### config.mk
export PLATFORM = asap7
export DESIGN_NAME = keyboard_event_queue
export DESIGN_NICKNAME = d
export VERILOG_FILES = /design/src/rtl/keyboard_event_queue_pkg.sv /design/src/rtl/keyboard_event_queue_fifo.sv /design/src/rtl/keyboard_event_queue.sv
export SDC_FILE = /design/constraint.sdc
export NUM_CORES = 1
export LEC_CHECK = 0
export CELL_PAD_IN_SITES_DETAIL_PLACEMENT = 0
export CELL_PAD_IN_SITES_GLOBAL_PLACEMENT = 1
export CORE_AREA = 3 3 13.3 18.5
export CORNER = BC
export DETAILED_ROUTE_END_ITERATION = 7
export DIE_AREA = 0 0 16.3 21.5
export DONT_BUFFER_PORTS = 1
export GPL_TIMING_DRIVEN = 0
export PLACE_DENSITY_LB_ADDON = 0.1
export RECOVER_POWER = 25
export SYNTH_ARGS = -nofsm -noshare
export SYNTH_HDL_FRONTEND = slang
export SYNTH_SLANG_ARGS = --single-unit
### constraint.sdc
# times in ps, capacitances in fF
create_clock -name i_clk -period 570 [get_ports i_clk]
set_input_delay 57 -clock i_clk [delete_from_list [all_inputs] [get_ports i_clk]]
set_output_delay 57 -clock i_clk [all_outputs]
set_load 0.5 [all_outputs]
### src/rtl/keyboard_event_queue_pkg.sv
// Shared definitions for the keyboard event queue: scan-code constants,
// key_status bit layout, prefix FSM encoding and the READKEY opcode.
package keyboard_event_queue_pkg;

    localparam logic [7:0] SC_EXT  = 8'hE0;
    localparam logic [7:0] SC_BRK  = 8'hF0;
    localparam logic [7:0] SC_BAT  = 8'hAA;
    localparam logic [7:0] SC_OVR0 = 8'h00;
    localparam logic [7:0] SC_OVR1 = 8'hFF;

    localparam int ST_VALID   = 0;
    localparam int ST_BRK     = 1;
    localparam int ST_EXT     = 2;
    localparam int ST_OVR     = 3;
    localparam int ST_OCC_LSB = 4;

    localparam logic [5:0] OP_READKEY = 6'b001001;

    typedef enum logic [1:0] {
        S_IDLE    = 2'd0,
        S_EXT     = 2'd1,
        S_BRK     = 2'd2,
        S_EXT_BRK = 2'd3
    } kbd_state_e;

    typedef struct packed {
        logic       ext;
        logic       brk;
        logic [7:0] code;
    } kbd_event_t;

    typedef struct packed {
        kbd_state_e state;
        logic       fifo_full;
        logic       fifo_empty;
        logic [3:0] fifo_count;
    } kbd_dbg_t;

    function automatic logic is_prefix(input logic [7:0] b);
        return (b == SC_EXT) || (b == SC_BRK);
    endfunction

    function automatic logic is_overrun(input logic [7:0] b);
        return (b == SC_OVR0) || (b == SC_OVR1);
    endfunction

endpackage

### src/rtl/keyboard_event_queue_fifo.sv
// Event FIFO of {ext, brk, code} entries. Also exposes the head/count as they
// will be after this edge so the top can register its outputs without lag.
module kbd_event_fifo
    import keyboard_event_queue_pkg::*;
#(
    parameter int DEPTH_LOG2 = 3
) (
    input  logic                  i_clk,
    input  logic                  i_rst_n,
    input  logic                  i_push,
    input  kbd_event_t            i_push_data,
    input  logic                  i_pop,
    output logic                  o_full,
    output logic                  o_empty,
    output logic [DEPTH_LOG2:0]   o_count,
    output logic [DEPTH_LOG2:0]   o_count_nxt,
    output kbd_event_t            o_head_nxt,
    output logic                  o_dropped
);

    localparam int DEPTH = 1 << DEPTH_LOG2;
    localparam logic [DEPTH_LOG2:0] CNT_FULL = DEPTH_LOG2'(0) | (DEPTH_LOG2+1)'(DEPTH);

    kbd_event_t              r_mem [DEPTH];
    logic [DEPTH_LOG2-1:0]   r_wr_ptr;
    logic [DEPTH_LOG2-1:0]   r_rd_ptr;
    logic [DEPTH_LOG2:0]     r_count;

    logic                    w_pop_ok;
    logic                    w_push_ok;
    logic [DEPTH_LOG2-1:0]   w_rd_ptr_nxt;
    logic [DEPTH_LOG2:0]     w_count_after_pop;

    assign o_full    = (r_count == CNT_FULL);
    assign o_empty   = (r_count == '0);
    assign o_count   = r_count;

    // A pop on a full FIFO frees the slot the same-cycle push lands in.
    assign w_pop_ok  = i_pop & ~o_empty;
    assign w_push_ok = i_push & (~o_full | w_pop_ok);
    assign o_dropped = i_push & ~w_push_ok;

    assign w_rd_ptr_nxt      = r_rd_ptr + DEPTH_LOG2'(w_pop_ok);
    assign w_count_after_pop = r_count - (DEPTH_LOG2+1)'(w_pop_ok);
    assign o_count_nxt       = w_count_after_pop + (DEPTH_LOG2+1)'(w_push_ok);
    assign o_head_nxt        = (w_count_after_pop == '0) ? i_push_data : r_mem[w_rd_ptr_nxt];

    always_ff @(posedge i_clk) begin
        if (w_push_ok) begin
            r_mem[r_wr_ptr] <= i_push_data;
        end
    end

    always_ff @(posedge i_clk or negedge i_rst_n) begin
        if (!i_rst_n) begin
            r_wr_ptr <= '0;
            r_rd_ptr <= '0;
            r_count  <= '0;
        end else begin
            if (w_push_ok) begin
                r_wr_ptr <= r_wr_ptr + 1'b1;
            end
            r_rd_ptr <= w_rd_ptr_nxt;
            r_count  <= o_count_nxt;
        end
    end

endmodule

### src/rtl/keyboard_event_queue.sv
// Set-2 scan-code decoder (E0/F0 prefixes) feeding an event FIFO whose head
// is presented, registered, to the READKEY reader.
module keyboard_event_queue
    import keyboard_event_queue_pkg::*;
#(
    parameter int DEPTH_LOG2 = 3
) (
    input  logic       i_clk,
    input  logic       i_rst_n,
    input  logic       i_rx_valid,
    input  logic [7:0] i_rx_data,
    input  logic       i_rx_error,
    input  logic       i_pop,
    input  logic       i_overflow_clr,
    output logic [7:0] o_keycode,
    output logic [7:0] o_key_status,
    output kbd_dbg_t   o_dbg
);

    kbd_state_e            r_state;
    kbd_state_e            w_state_nxt;
    logic                  r_overflow;
    logic [7:0]            r_keycode;
    logic [7:0]            r_key_status;

    logic                  w_byte;
    logic                  w_push;
    kbd_event_t            w_push_data;
    logic                  w_ovr_byte;
    logic                  w_ovr_nxt;
    logic                  w_fifo_full;
    logic                  w_fifo_empty;
    logic                  w_dropped;
    logic [DEPTH_LOG2:0]   w_count;
    logic [DEPTH_LOG2:0]   w_count_nxt;
    kbd_event_t            w_head_nxt;

    // An errored cycle drops its byte entirely.
    assign w_byte = i_rx_valid & ~i_rx_error;

    always_ff @(posedge i_clk or negedge i_rst_n) begin
        if (!i_rst_n) begin
            r_state <= S_IDLE;
        end else begin
            r_state <= w_state_nxt;
        end
    end

    always_comb begin
        w_state_nxt = r_state;
        if (i_rx_error) begin
            w_state_nxt = S_IDLE;
        end else if (i_rx_valid) begin
            if (is_overrun(i_rx_data) || (i_rx_data == SC_BAT)) begin
                w_state_nxt = S_IDLE;
            end else begin
                case (r_state)
                    S_IDLE: begin
                        if (i_rx_data == SC_EXT)      w_state_nxt = S_EXT;
                        else if (i_rx_data == SC_BRK) w_state_nxt = S_BRK;
                        else                          w_state_nxt = S_IDLE;
                    end
                    S_EXT: begin
                        if (i_rx_data == SC_BRK)      w_state_nxt = S_EXT_BRK;
                        else if (i_rx_data == SC_EXT) w_state_nxt = S_EXT;
                        else                          w_state_nxt = S_IDLE;
                    end
                    default: w_state_nxt = S_IDLE;
                endcase
            end
        end
    end

    always_comb begin
        w_push      = 1'b0;
        w_push_data = '0;
        w_ovr_byte  = 1'b0;
        if (w_byte) begin
            if (is_overrun(i_rx_data)) begin
                w_ovr_byte = 1'b1;
            end else if ((i_rx_data != SC_BAT) && !is_prefix(i_rx_data)) begin
                w_push           = 1'b1;
                w_push_data.code = i_rx_data;
                w_push_data.ext  = (r_state == S_EXT) || (r_state == S_EXT_BRK);
                w_push_data.brk  = (r_state == S_BRK) || (r_state == S_EXT_BRK);
            end
        end
    end

    kbd_event_fifo #(
        .DEPTH_LOG2 (DEPTH_LOG2)
    ) u_fifo (
        .i_clk       (i_clk),
        .i_rst_n     (i_rst_n),
        .i_push      (w_push),
        .i_push_data (w_push_data),
        .i_pop       (i_pop),
        .o_full      (w_fifo_full),
        .o_empty     (w_fifo_empty),
        .o_count     (w_count),
        .o_count_nxt (w_count_nxt),
        .o_head_nxt  (w_head_nxt),
        .o_dropped   (w_dropped)
    );

    // A set in the same cycle as a clear keeps the flag high.
    assign w_ovr_nxt = (w_ovr_byte | w_dropped) ? 1'b1 :
                       i_overflow_clr           ? 1'b0 : r_overflow;

    always_ff @(posedge i_clk or negedge i_rst_n) begin
        if (!i_rst_n) begin
            r_overflow   <= 1'b0;
            r_keycode    <= '0;
            r_key_status <= '0;
        end else begin
            r_overflow <= w_ovr_nxt;
            r_keycode  <= (w_count_nxt != '0) ? w_head_nxt.code : 8'h00;
            r_key_status[ST_VALID]          <= (w_count_nxt != '0);
            r_key_status[ST_BRK]            <= (w_count_nxt != '0) & w_head_nxt.brk;
            r_key_status[ST_EXT]            <= (w_count_nxt != '0) & w_head_nxt.ext;
            r_key_status[ST_OVR]            <= w_ovr_nxt;
            r_key_status[7:ST_OCC_LSB]      <= 4'(w_count_nxt);
        end
    end

    assign o_keycode        = r_keycode;
    assign o_key_status     = r_key_status;
    assign o_dbg.state      = r_state;
    assign o_dbg.fifo_full  = w_fifo_full;
    assign o_dbg.fifo_empty = w_fifo_empty;
    assign o_dbg.fifo_count = 4'(w_count);

endmodule

==> impl_metrics.tcl, run 1 <==
set metrics [dict create \
    io_buffers 0 \
    arrival_ps 309 \
    avgSynthCellArea_um2 0.135 \
    clkSlewWorstSetupHoldPaths_ps 24 \
    p_leak_nw 53.4 \
    fin_hold_ws_ps 8.29 \
    r2r_cells 10 \
    synth_top_cell_by_area "DFFHQNx1" \
    synth-seq-cells 104 \
    ios 38 \
    drc 0 \
    area_growth_pct 8.12 \
    cts_tree "built" \
    report.final.setup_viol 0 \
    finalCritPeriodShare 0.466 \
    status "complete, no violations" \
    crit_slowest_cell "DFFASRHQNx1" \
    cp_max_fo 10 \
    rr_startpoint "u_fifo.o_count[1]" \
    yosys.area.top_type_share 0.277 \
    dieArea_um2 350 \
    worst_path_most_repeated_cell "BUFx6f" \
    multi_input_area_um2 43.5 \
    core_area_um2 155 \
    clk_path_buf_depth 2 \
    place.gp.congestion 0.575 \
    switching_share 0.365 \
    path_class "flip-flop to flip-flop" \
    diodes 0 \
    min_to "r_state[0]" \
    async_reset_ff_frac 0.231 \
    worstHoldPathCells 2 \
    die_w_um 16.3 \
    numCtsBuffers 9 \
    root_buffer "BUFx4" \
    netlist_top_cells_count "DFFHQNx1 (80), NAND2x1 (68), INVx1 (61), OA21x2 (54)" \
    endpoint_kind "flip-flop" \
    syn_inst 626 \
    seq_power_share 0.366 \
    grt_max_degree 25 \
    syn_area_um2 84.2 \
    post-place-cells 761 \
    grt.overflow.total 0 \
    critPathLaunchType "flip-flop" \
    cpPeakStageDelay_ps 41 \
    required_ps 613 \
    hold_path.class "primary input to flip-flop" \
    ir_drop_v 0.00551 \
    power_mw 1.62 \
    hp-start "i_rx_error" \
    viasPerCell 7.57 \
    yosys-top-cells-area "DFFHQNx1 (28%), DFFASRHQNx1 (11%), NAND2x1 (7.1%)" \
    synth_cell_type_count 40 \
    maxCapViolCount 0 \
    fin_util 0.587 \
    die_y_um 21.5 \
    yosys_warnings 1 \
    std_cell_rows 56 \
    grt_pass1_vias 5443 \
    power_density_mw_per_mm2 17800 \
    fmax_ghz 3.76 \
    crit_chain "BUFx2 -> NAND3x1 -> OR3x1 -> AND5x1 -> BUFx6f -> BUFx6f -> NAND3x2 -> BUFx6f -> NAND2x1 -> OA21x2" \
    cts_resized 0 \
    initial_core_util 0.543 \
    drt-initial-drc-count 151 \
    grt_pass1_wl_mm 3.04 \
    clk_latency_ps 52 \
    rsz0062_at_grt "false" \
    num_vias 5893 \
    nNetsFinal 675 \
    worst_slew_pin_slew_ps 89.2 \
    slew_viol_final 0 \
    finalClockSkew_ps 4.81 \
    p_sw_uw 590 \
    tns_ps 0 \
    timing.rr.end "u_fifo.r_mem[4][4]" \
    place_hpwl_mm 1.53 \
    routed_wl_mm 2.05 \
    drive_gt1_frac 0.323 \
    fin_cells 778 \
    reg2reg_slack_ps 304 \
    htree_levels 3 \
    first_pass_iters 4 \
    grt_use_total 0.0695 \
    regArea_um2 32.4 \
    hold_viol 0 \
    relSlewSlack 0.721 \
    synth_ff_type "DFFHQNx1" \
    intPower_mw 1.03 \
    yosysMostFrequentCell "DFFHQNx1" \
    ant_nets 0 \
    yosysSeqAreaShare 0.385 \
    cts.sinks 104 \
    routedWlPerCell_um 2.63 \
    p_comb_frac 0.513 \
    fin_crit_ps 266 \
    p_clk_frac 0.121 \
    n_fill_cell 845 \
]
repair_timing:
action	CTS	global route
hold buffers	1	0
setup buffers	0	0
hold endpoints to repair	24	0
how the worst max path moves through the flow:
stage	cells past startpoint	end	start	slack [ps]
3_5_place_dp	8	u_fifo.r_mem[0][1]	i_rx_data[1]	298
4_1_cts	10	u_fifo.r_mem[4][4]	u_fifo.o_count[0]	309
5_1_grt	10	u_fifo.r_mem[4][5]	u_fifo.o_count[1]	296
6_report	10	u_fifo.r_mem[4][4]	u_fifo.o_count[1]	304
2_1_floorplan	9	u_fifo.r_mem[4][8]	i_rx_data[4]	321
3_3_place_gp	9	u_fifo.r_mem[4][8]	i_rx_data[4]	299
critical path, delay by kind of cell (launching register included):
kind	cells	cell delay, ps
AOI/OAI and AO/OA	1	17
buffers and inverters	4	85
DFF	1	41
and+or+nand+nor	5	102
layer usage:
metal	vias to the layer above	routed length, um	global-route usage
M2	3291	732	0.143
M1	2251	-	-
M5	0	92	0.0274
M6	0	0	0
M3	312	1060	0.149
M4	39	165	0.0154
M7	-	0	0
stage by stage:
step	worst slack [ps]	cell area, um^2
3_5_place_dp	298	88.5
6_report	304	91.0
5_1_grt	296	91.0
3_3_place_gp	299	88.5
4_1_cts	309	91.1
2_1_floorplan	321	85.2
cell type report:
class | count | share of cell area
well taps | 112 | 0.0359
tie cells | 24 | 0.0115
plain buffers | 58 | 0.0597
multi-input cells | 400 | 0.477
clock inverters | 3 | 0.00577
clock buffers | 13 | 0.0221
inverters | 63 | 0.0306
repair buffers | 1 | 0.000801
flip-flops and latches | 104 | 0.356
power by group through the flow:
stage                     Combinational (mW)  Clock [mW]  Sequential, mW
final                                  0.830       0.196           0.593
after global routing                   0.865       0.205           0.601
after CTS                              0.830       0.198           0.594
after detailed placement               0.826           0           0.606
after global placement                 0.821           0           0.605
after floorplan                        0.731           0           0.596
layout by cell type, fill, tap and decap left out, types with 6 or more instances in the layout:
| cell | synthesis | routed |
|---|---|---|
| NAND2x1 | 68 | 68 |
| XNOR2x2 | 6 | 6 |
| BUFx4 | 0 | 10 |
| AO221x1 | 21 | 21 |
| TIEHIx1 | 1 | 24 |
| OR3x1 | 6 | 6 |
| AND2x2 | 27 | 27 |
| DFFASRHQNx1 | 24 | 24 |
| BUFx2 | 36 | 38 |
| AND3x1 | 16 | 16 |
| DFFHQNx1 | 80 | 80 |
| BUFx3 | 7 | 7 |
| OA211x2 | 25 | 25 |
| AOI211x1 | 10 | 10 |
| NOR2x1 | 8 | 8 |
| AOI22x1 | 8 | 8 |
| AND4x1 | 44 | 44 |
| AO21x1 | 44 | 44 |
| INVx1 | 61 | 61 |
| NAND3x1 | 6 | 6 |
| OA21x2 | 54 | 54 |
| AO32x1 | 9 | 9 |
| BUFx6f | 12 | 12 |
| OR2x2 | 12 | 12 |
logic make-up (layout without fill, tap and decap cells):
group | after synthesis | in the layout | synth area share
other | 1 | 24 | 0.000519
xor gates and xnor gates | 7 | 7 | 0.0133
buffers and inverters | 121 | 138 | 0.0982
and+or+nand+nor | 204 | 204 | 0.241
DFF | 104 | 104 | 0.385
AOI/OAI and AO/OA | 189 | 189 | 0.262
registers in the layout (all words and copies together), names as in the netlist:
register,cells
u_fifo.r_mem,80
o_keycode,8
o_key_status,5
u_fifo.o_count,3
u_fifo.r_rd_ptr,3
u_fifo.r_wr_ptr,3
r_state,2
Power figures use the tool's default switching activity.
==> inputs of run 2 (changes only) <==
--- a/config.mk
+++ b/config.mk
@@ -7,10 +7,10 @@
 export LEC_CHECK = 0
 export CELL_PAD_IN_SITES_DETAIL_PLACEMENT = 0
 export CELL_PAD_IN_SITES_GLOBAL_PLACEMENT = 1
-export CORE_AREA = 3 3 13.3 18.5
+export CORE_AREA = 3 3 14.2 19.9
 export CORNER = BC
 export DETAILED_ROUTE_END_ITERATION = 7
-export DIE_AREA = 0 0 16.3 21.5
+export DIE_AREA = 0 0 17.2 22.9
 export DONT_BUFFER_PORTS = 1
 export GPL_TIMING_DRIVEN = 0
 export PLACE_DENSITY_LB_ADDON = 0.1
==> constraint.sdc (replaced) <==
# times in ps, capacitances in fF
create_clock -name i_clk -period 240 [get_ports i_clk]
set_input_delay 24 -clock i_clk [delete_from_list [all_inputs] [get_ports i_clk]]
set_output_delay 24 -clock i_clk [all_outputs]
set_load 0.5 [all_outputs]
==> run 2 against run 1 <==
- the run now ends with negative hold slack, negative setup slack unresolved
- sequential share of layout area shrank 1.5 points
- global-route usage shrank 0.24 points
- highest routed layer unchanged
- worst setup slack lost 320 ps
- clock power grew 92%
- register-to-register slack lost 320 ps
- critical path type unchanged
- core utilization shrank 6.9 points
- die area grew 12%
- fmax grew 5.9%
- first-iteration DRC count shrank 15%
- non-clock buffer count grew 38
- critical endpoint is now o_keycode[3]
- sequential power grew 140%
- via count grew 5.6%
==> impl_metrics.tcl, run 2 (same netlist as run 1, synthesis figures left out) <==
set metrics [dict create \
    root_buffer "BUFx4" \
    slew_viol_final 0 \
    fin_hold_ws_ps -1.49 \
    viasPerCell 7.53 \
    endpoint_kind "flip-flop" \
    htree_levels 3 \
    clkSlewWorstSetupHoldPaths_ps 27 \
    area_growth_pct 12.8 \
    fmax_ghz 3.98 \
    first_pass_iters 4 \
    endpoint "o_keycode[3]" \
    failed_checks "negative hold slack, negative setup slack" \
    io_buffers 0 \
    numCtsBuffers 9 \
    finalCritPeriodShare 1.05 \
    arrival_ps 291 \
    final_common_cell "DFFHQNx1" \
    report.final.setup_viol 40 \
    routed_wl_mm 2.31 \
    routedWlPerCell_um 2.79 \
    finalClockSkew_ps 5.69 \
    fin_crit_ps 251 \
    worst_path_most_repeated_cell "BUFx6f" \
    fin_util 0.518 \
    hold_path.class "primary input to async pin" \
    tns_ps -213 \
    wl_m4_um 170 \
    place_hpwl_mm 1.59 \
    diodes 0 \
    setup_slack_ps -11.1 \
    timing.rr.end "o_keycode[3]" \
    maxCapViolCount 0 \
    topRoutingLayerUsed "M5" \
    ant_nets 0 \
    r2r_cells 10 \
    clk_path_buf_depth 2 \
    largest_reg_flops 80 \
    wl_m2_um 848 \
    ir_drop_v 0.0179 \
    std_cell_rows 61 \
    final_cell_mix "DFFHQNx1 (80), NAND2x1 (67), INVx1 (61)" \
    critPathLaunch "u_fifo.o_count[1]" \
    dr_wl_m3_mm 1.24 \
    num_vias 6224 \
    nNetsFinal 714 \
    core_area_um2 183 \
    grt.overflow.total 0 \
    worst_slew_pin_slew_ps 89.9 \
    drive_gt1_frac 0.367 \
    cts.sinks 104 \
    crit_chain "BUFx6f -> AND4x1 -> BUFx6f -> OR3x1 -> BUFx6f -> BUFx12f -> AND3x1 -> AO221x1 -> OA211x2 -> OA211x2" \
    dieArea_um2 394 \
    cpPeakStageDelay_ps 46 \
    rsz0062_at_grt "true" \
    die_y_um 22.9 \
    cp_max_fo 8 \
    path_class "flip-flop to flip-flop" \
    power_mw 3.91 \
    rr_startpoint "u_fifo.o_count[1]" \
    drt-initial-drc-count 129 \
    grt_pass1_vias 5507 \
    critPathLaunchType "flip-flop" \
    largest-register "u_fifo.r_mem" \
    initial_core_util 0.460 \
    status "complete, but fails checks" \
    grt_use_total 0.0671 \
    relSlewSlack 0.719 \
    place.gp.congestion 0.574 \
    hold_viol 2 \
    die_w_um 17.2 \
    crit_slowest_cell "DFFASRHQNx1" \
    ios 38 \
    reg2reg_slack_ps -11 \
    power_density_mw_per_mm2 41200 \
    grt_pass1_wl_mm 3.30 \
    required_ps 279 \
    cts_tree "built" \
    clk_latency_ps 53 \
    drc 0 \
    p_leak_nw 57.7 \
    grt_max_degree 25 \
]
## run 2: routing by layer
layer,vias to the layer above,global-route usage
M7,-,0
M1,2329,-
M5,0,0.0150
M3,334,0.151
M6,0,0
M2,3530,0.139
M4,31,0.0162
## run 2: worst max-delay path, delay by kind of cell (launching register included)
family	cells	cell delay (ps)
buf+inv	4	63
compound gates	3	63
simple gates	3	60
flops	1	46
## run 2: cell type report
class	instances	area, um^2
clock inverters	6	0.642
clock buffers	10	1.04
fillers	1033	88.3
well taps	122	3.56
inverters	63	2.78
repair buffers	39	3.59
flip-flops and latches	104	32.4
plain buffers	58	6.02
multi-input cells	401	43.8
tie cells	24	1.05
## run 2: what timing repair did
item | in CTS | in global routing
resized for setup | 20 | 12
pin swaps | 6 | 8
hold endpoints to repair | 47 | 0
setup buffers | 13 | 2
gates cloned | 4 | 3
hold buffers | 18 | 0
endpoints found under the setup margin | 80 | 82
## run 2: worst min path at each step
stage	end	slack, ps	cells after the start
global placement	o_key_status[3]	8	0
CTS	r_state[0]	0.2	4
detailed placement	o_key_status[3]	8	0
global route	u_fifo.r_mem[0][2]	0.5	2
finish	o_key_status[3]	-1	3
floorplan	o_key_status[0]	7	0
## run 2: metrics by stage
stage | area [um^2] | hold slack (ps) | std cells | worst slack, ps
floorplan | 85.2 | 7.10 | 649 | 3.95
global placement | 88.8 | 8.05 | 771 | -23.9
detailed placement | 88.8 | 8.10 | 771 | -23.2
CTS | 94.1 | 0.211 | 822 | -6.57
global route | 94.9 | 0.502 | 827 | -14.3
finish | 94.9 | -1.49 | 827 | -11.1
## run 2: power by group
group	switching, mW	internal (mW)
Sequential	0.202	1.21
Combinational	1.03	1.10
Clock	0.254	0.123
==> inputs of run 3 (changes only) <==
--- a/config.mk
+++ b/config.mk
@@ -15,6 +15,7 @@
 export GPL_TIMING_DRIVEN = 0
 export PLACE_DENSITY_LB_ADDON = 0.1
 export RECOVER_POWER = 25
+export REMOVE_ABC_BUFFERS = 1
 export SYNTH_ARGS = -nofsm -noshare
 export SYNTH_HDL_FRONTEND = slang
 export SYNTH_SLANG_ARGS = --single-unit
==> run 3 against run 2 <==
- the run ends with negative setup slack unresolved
- cell count fell by 1.8%
- power rose by 3.3%
- sequential power is essentially flat
- clock-buffer cell count increased by 2
- critical path type unchanged
==> impl_metrics.tcl, run 3 (same netlist as run 1, synthesis figures left out) <==
set metrics [dict create \
    final_cell_mix "DFFHQNx1 (80), NAND2x1 (67), INVx1 (61)" \
    report.final.setup_viol 8 \
    drt-initial-drc-count 155 \
    clkSlewWorstSetupHoldPaths_ps 28 \
    hold_viol 0 \
    io_buffers 0 \
    drc 0 \
    path_class "flip-flop to flip-flop" \
    arrival_ps 294 \
    timing.rr.end "o_keycode[0]" \
    p_leak_nw 56.4 \
    maxCapViolCount 0 \
    finalClockSkew_ps 5.49 \
    grt.overflow.total 0 \
    grt_max_degree 25 \
    std_cell_rows 61 \
    ant_nets 0 \
    place_hpwl_mm 1.37 \
    finalCritPeriodShare 1.03 \
    root_buffer "BUFx4" \
    largest-register "u_fifo.r_mem" \
    failed_checks "negative setup slack" \
    cts_tree "built" \
    diodes 0 \
    core_area_um2 183 \
    power_density_mw_per_mm2 41800 \
    required_ps 286 \
    num_vias 6503 \
    place.gp.congestion 0.585 \
    clk_path_buf_depth 2 \
    routed_wl_mm 2.44 \
    fmax_ghz 4.03 \
    fin_cells 812 \
    grt_pass1_wl_mm 3.40 \
    hold_path.class "primary input to async pin" \
    setup_slack_ps -8.14 \
    viasPerCell 8.01 \
    critPathLaunchType "flip-flop" \
    rsz0062_at_grt "true" \
    largest_reg_flops 80 \
    die_w_um 17.2 \
    final_common_cell "DFFHQNx1" \
    power_mw 4.04 \
    die_y_um 22.9 \
    fin_hold_ws_ps 1.40 \
    cp_max_fo 8 \
    first_pass_iters 4 \
    grt_pass1_vias 5540 \
    fin_util 0.528 \
    numCtsBuffers 9 \
    dieArea_um2 394 \
    status "complete, but fails checks" \
    post-place-cells 715 \
    endpoint_kind "flip-flop" \
    r2r_cells 6 \
    rr_startpoint "u_fifo.o_count[0]" \
    area_growth_pct 14.8 \
    initial_core_util 0.460 \
    htree_levels 3 \
    relSlewSlack 0.524 \
    nNetsFinal 699 \
    cts.sinks 104 \
    fin_crit_ps 248 \
    reg2reg_slack_ps -8 \
    clk_latency_ps 52 \
    ir_drop_v 0.0174 \
    routedWlPerCell_um 3.00 \
    worst_slew_pin_slew_ps 152 \
    ios 38 \
    drive_gt1_frac 0.361 \
    grt_use_total 0.0693 \
    slew_viol_final 0 \
]
run 3: changes by cell type in the layout (fill, tap and decap cells not counted), sizes merged, moves of 2 or more:
cell	delta
OR3	+2
NAND3	+12
INV	-2
BUF	-32
AND4	+2
run 3: routing by layer:
layer  vias to the layer above  global-route usage  routed length (um)
M6                           4                   0                   2
M4                          35              0.0219                 255
M7                           -                   0                  10
M3                         434               0.152                1270
M5                           4              0.0169                  59
M2                        3700               0.143                 842
M1                        2326                   -                   -
run 3: how the worst max path moves through the flow:
stage / slack, ps / to / depth (start not counted) / startpoint
6_report: -8 / o_keycode[0] / 6 / u_fifo.o_count[0]
5_1_grt: -11 / o_keycode[4] / 6 / u_fifo.o_count[0]
4_1_cts: -7 / o_keycode[4] / 6 / u_fifo.o_count[0]
3_5_place_dp: -135 / o_keycode[5] / 6 / u_fifo.r_rd_ptr[1]
3_3_place_gp: -199 / u_fifo.r_mem[1][9] / 5 / u_fifo.o_count[1]
2_1_floorplan: -138 / u_fifo.r_mem[1][0] / 5 / u_fifo.o_count[1]
run 3: area by class of cell:
| cell class | count | area (um^2) |
|---|---|---|
| Sequential cell | 104 | 32.4 |
| Clock buffer | 12 | 1.60 |
| Multi-Input combinational cell | 420 | 48.8 |
| Tie cell | 24 | 1.05 |
| Clock inverter | 4 | 0.306 |
| Timing Repair Buffer | 63 | 6.08 |
| Inverter | 63 | 2.80 |
| Tap cell | 122 | 3.56 |
| Fill cell | 977 | 86.6 |
run 3: through the flow:
| stage | setup slack (ps) | instance area, um^2 | TNS (ps) |
|---|---|---|---|
| 2_1_floorplan | -138 | 79.7 | -9790 |
| 3_3_place_gp | -199 | 83.3 | -14771 |
| 3_5_place_dp | -135 | 83.8 | -7450 |
| 4_1_cts | -6.67 | 93.8 | -33.3 |
| 5_1_grt | -10.9 | 96.7 | -98.8 |
| 6_report | -8.14 | 96.7 | -40.2 |
run 3: power breakdown:
group | internal [mW] | switching [mW]
Sequential | 1.21 | 0.232
Clock | 0.179 | 0.230
Combinational | 1.08 | 1.12
Total | 2.46 | 1.58
run 3: worst max-delay path, stage by stage (launching register included):
cell	delay [ps]
DFFASRHQNx1	59
AND4x2	33
OR3x4	45
AO32x1	28
AO221x1	24
OA211x2	28
OA211x2	23
run 3: what timing repair did:
| item | in CTS | in global routing |
|---|---|---|
| resized for setup | 22 | 13 |
| endpoints found under the hold margin | 48 | 3 |
| gates cloned | 12 | 10 |
| hold buffers | 20 | 3 |
| setup endpoints to repair | 99 | 63 |
| setup buffers | 34 | 2 |
| pin swaps | 20 | 23 |
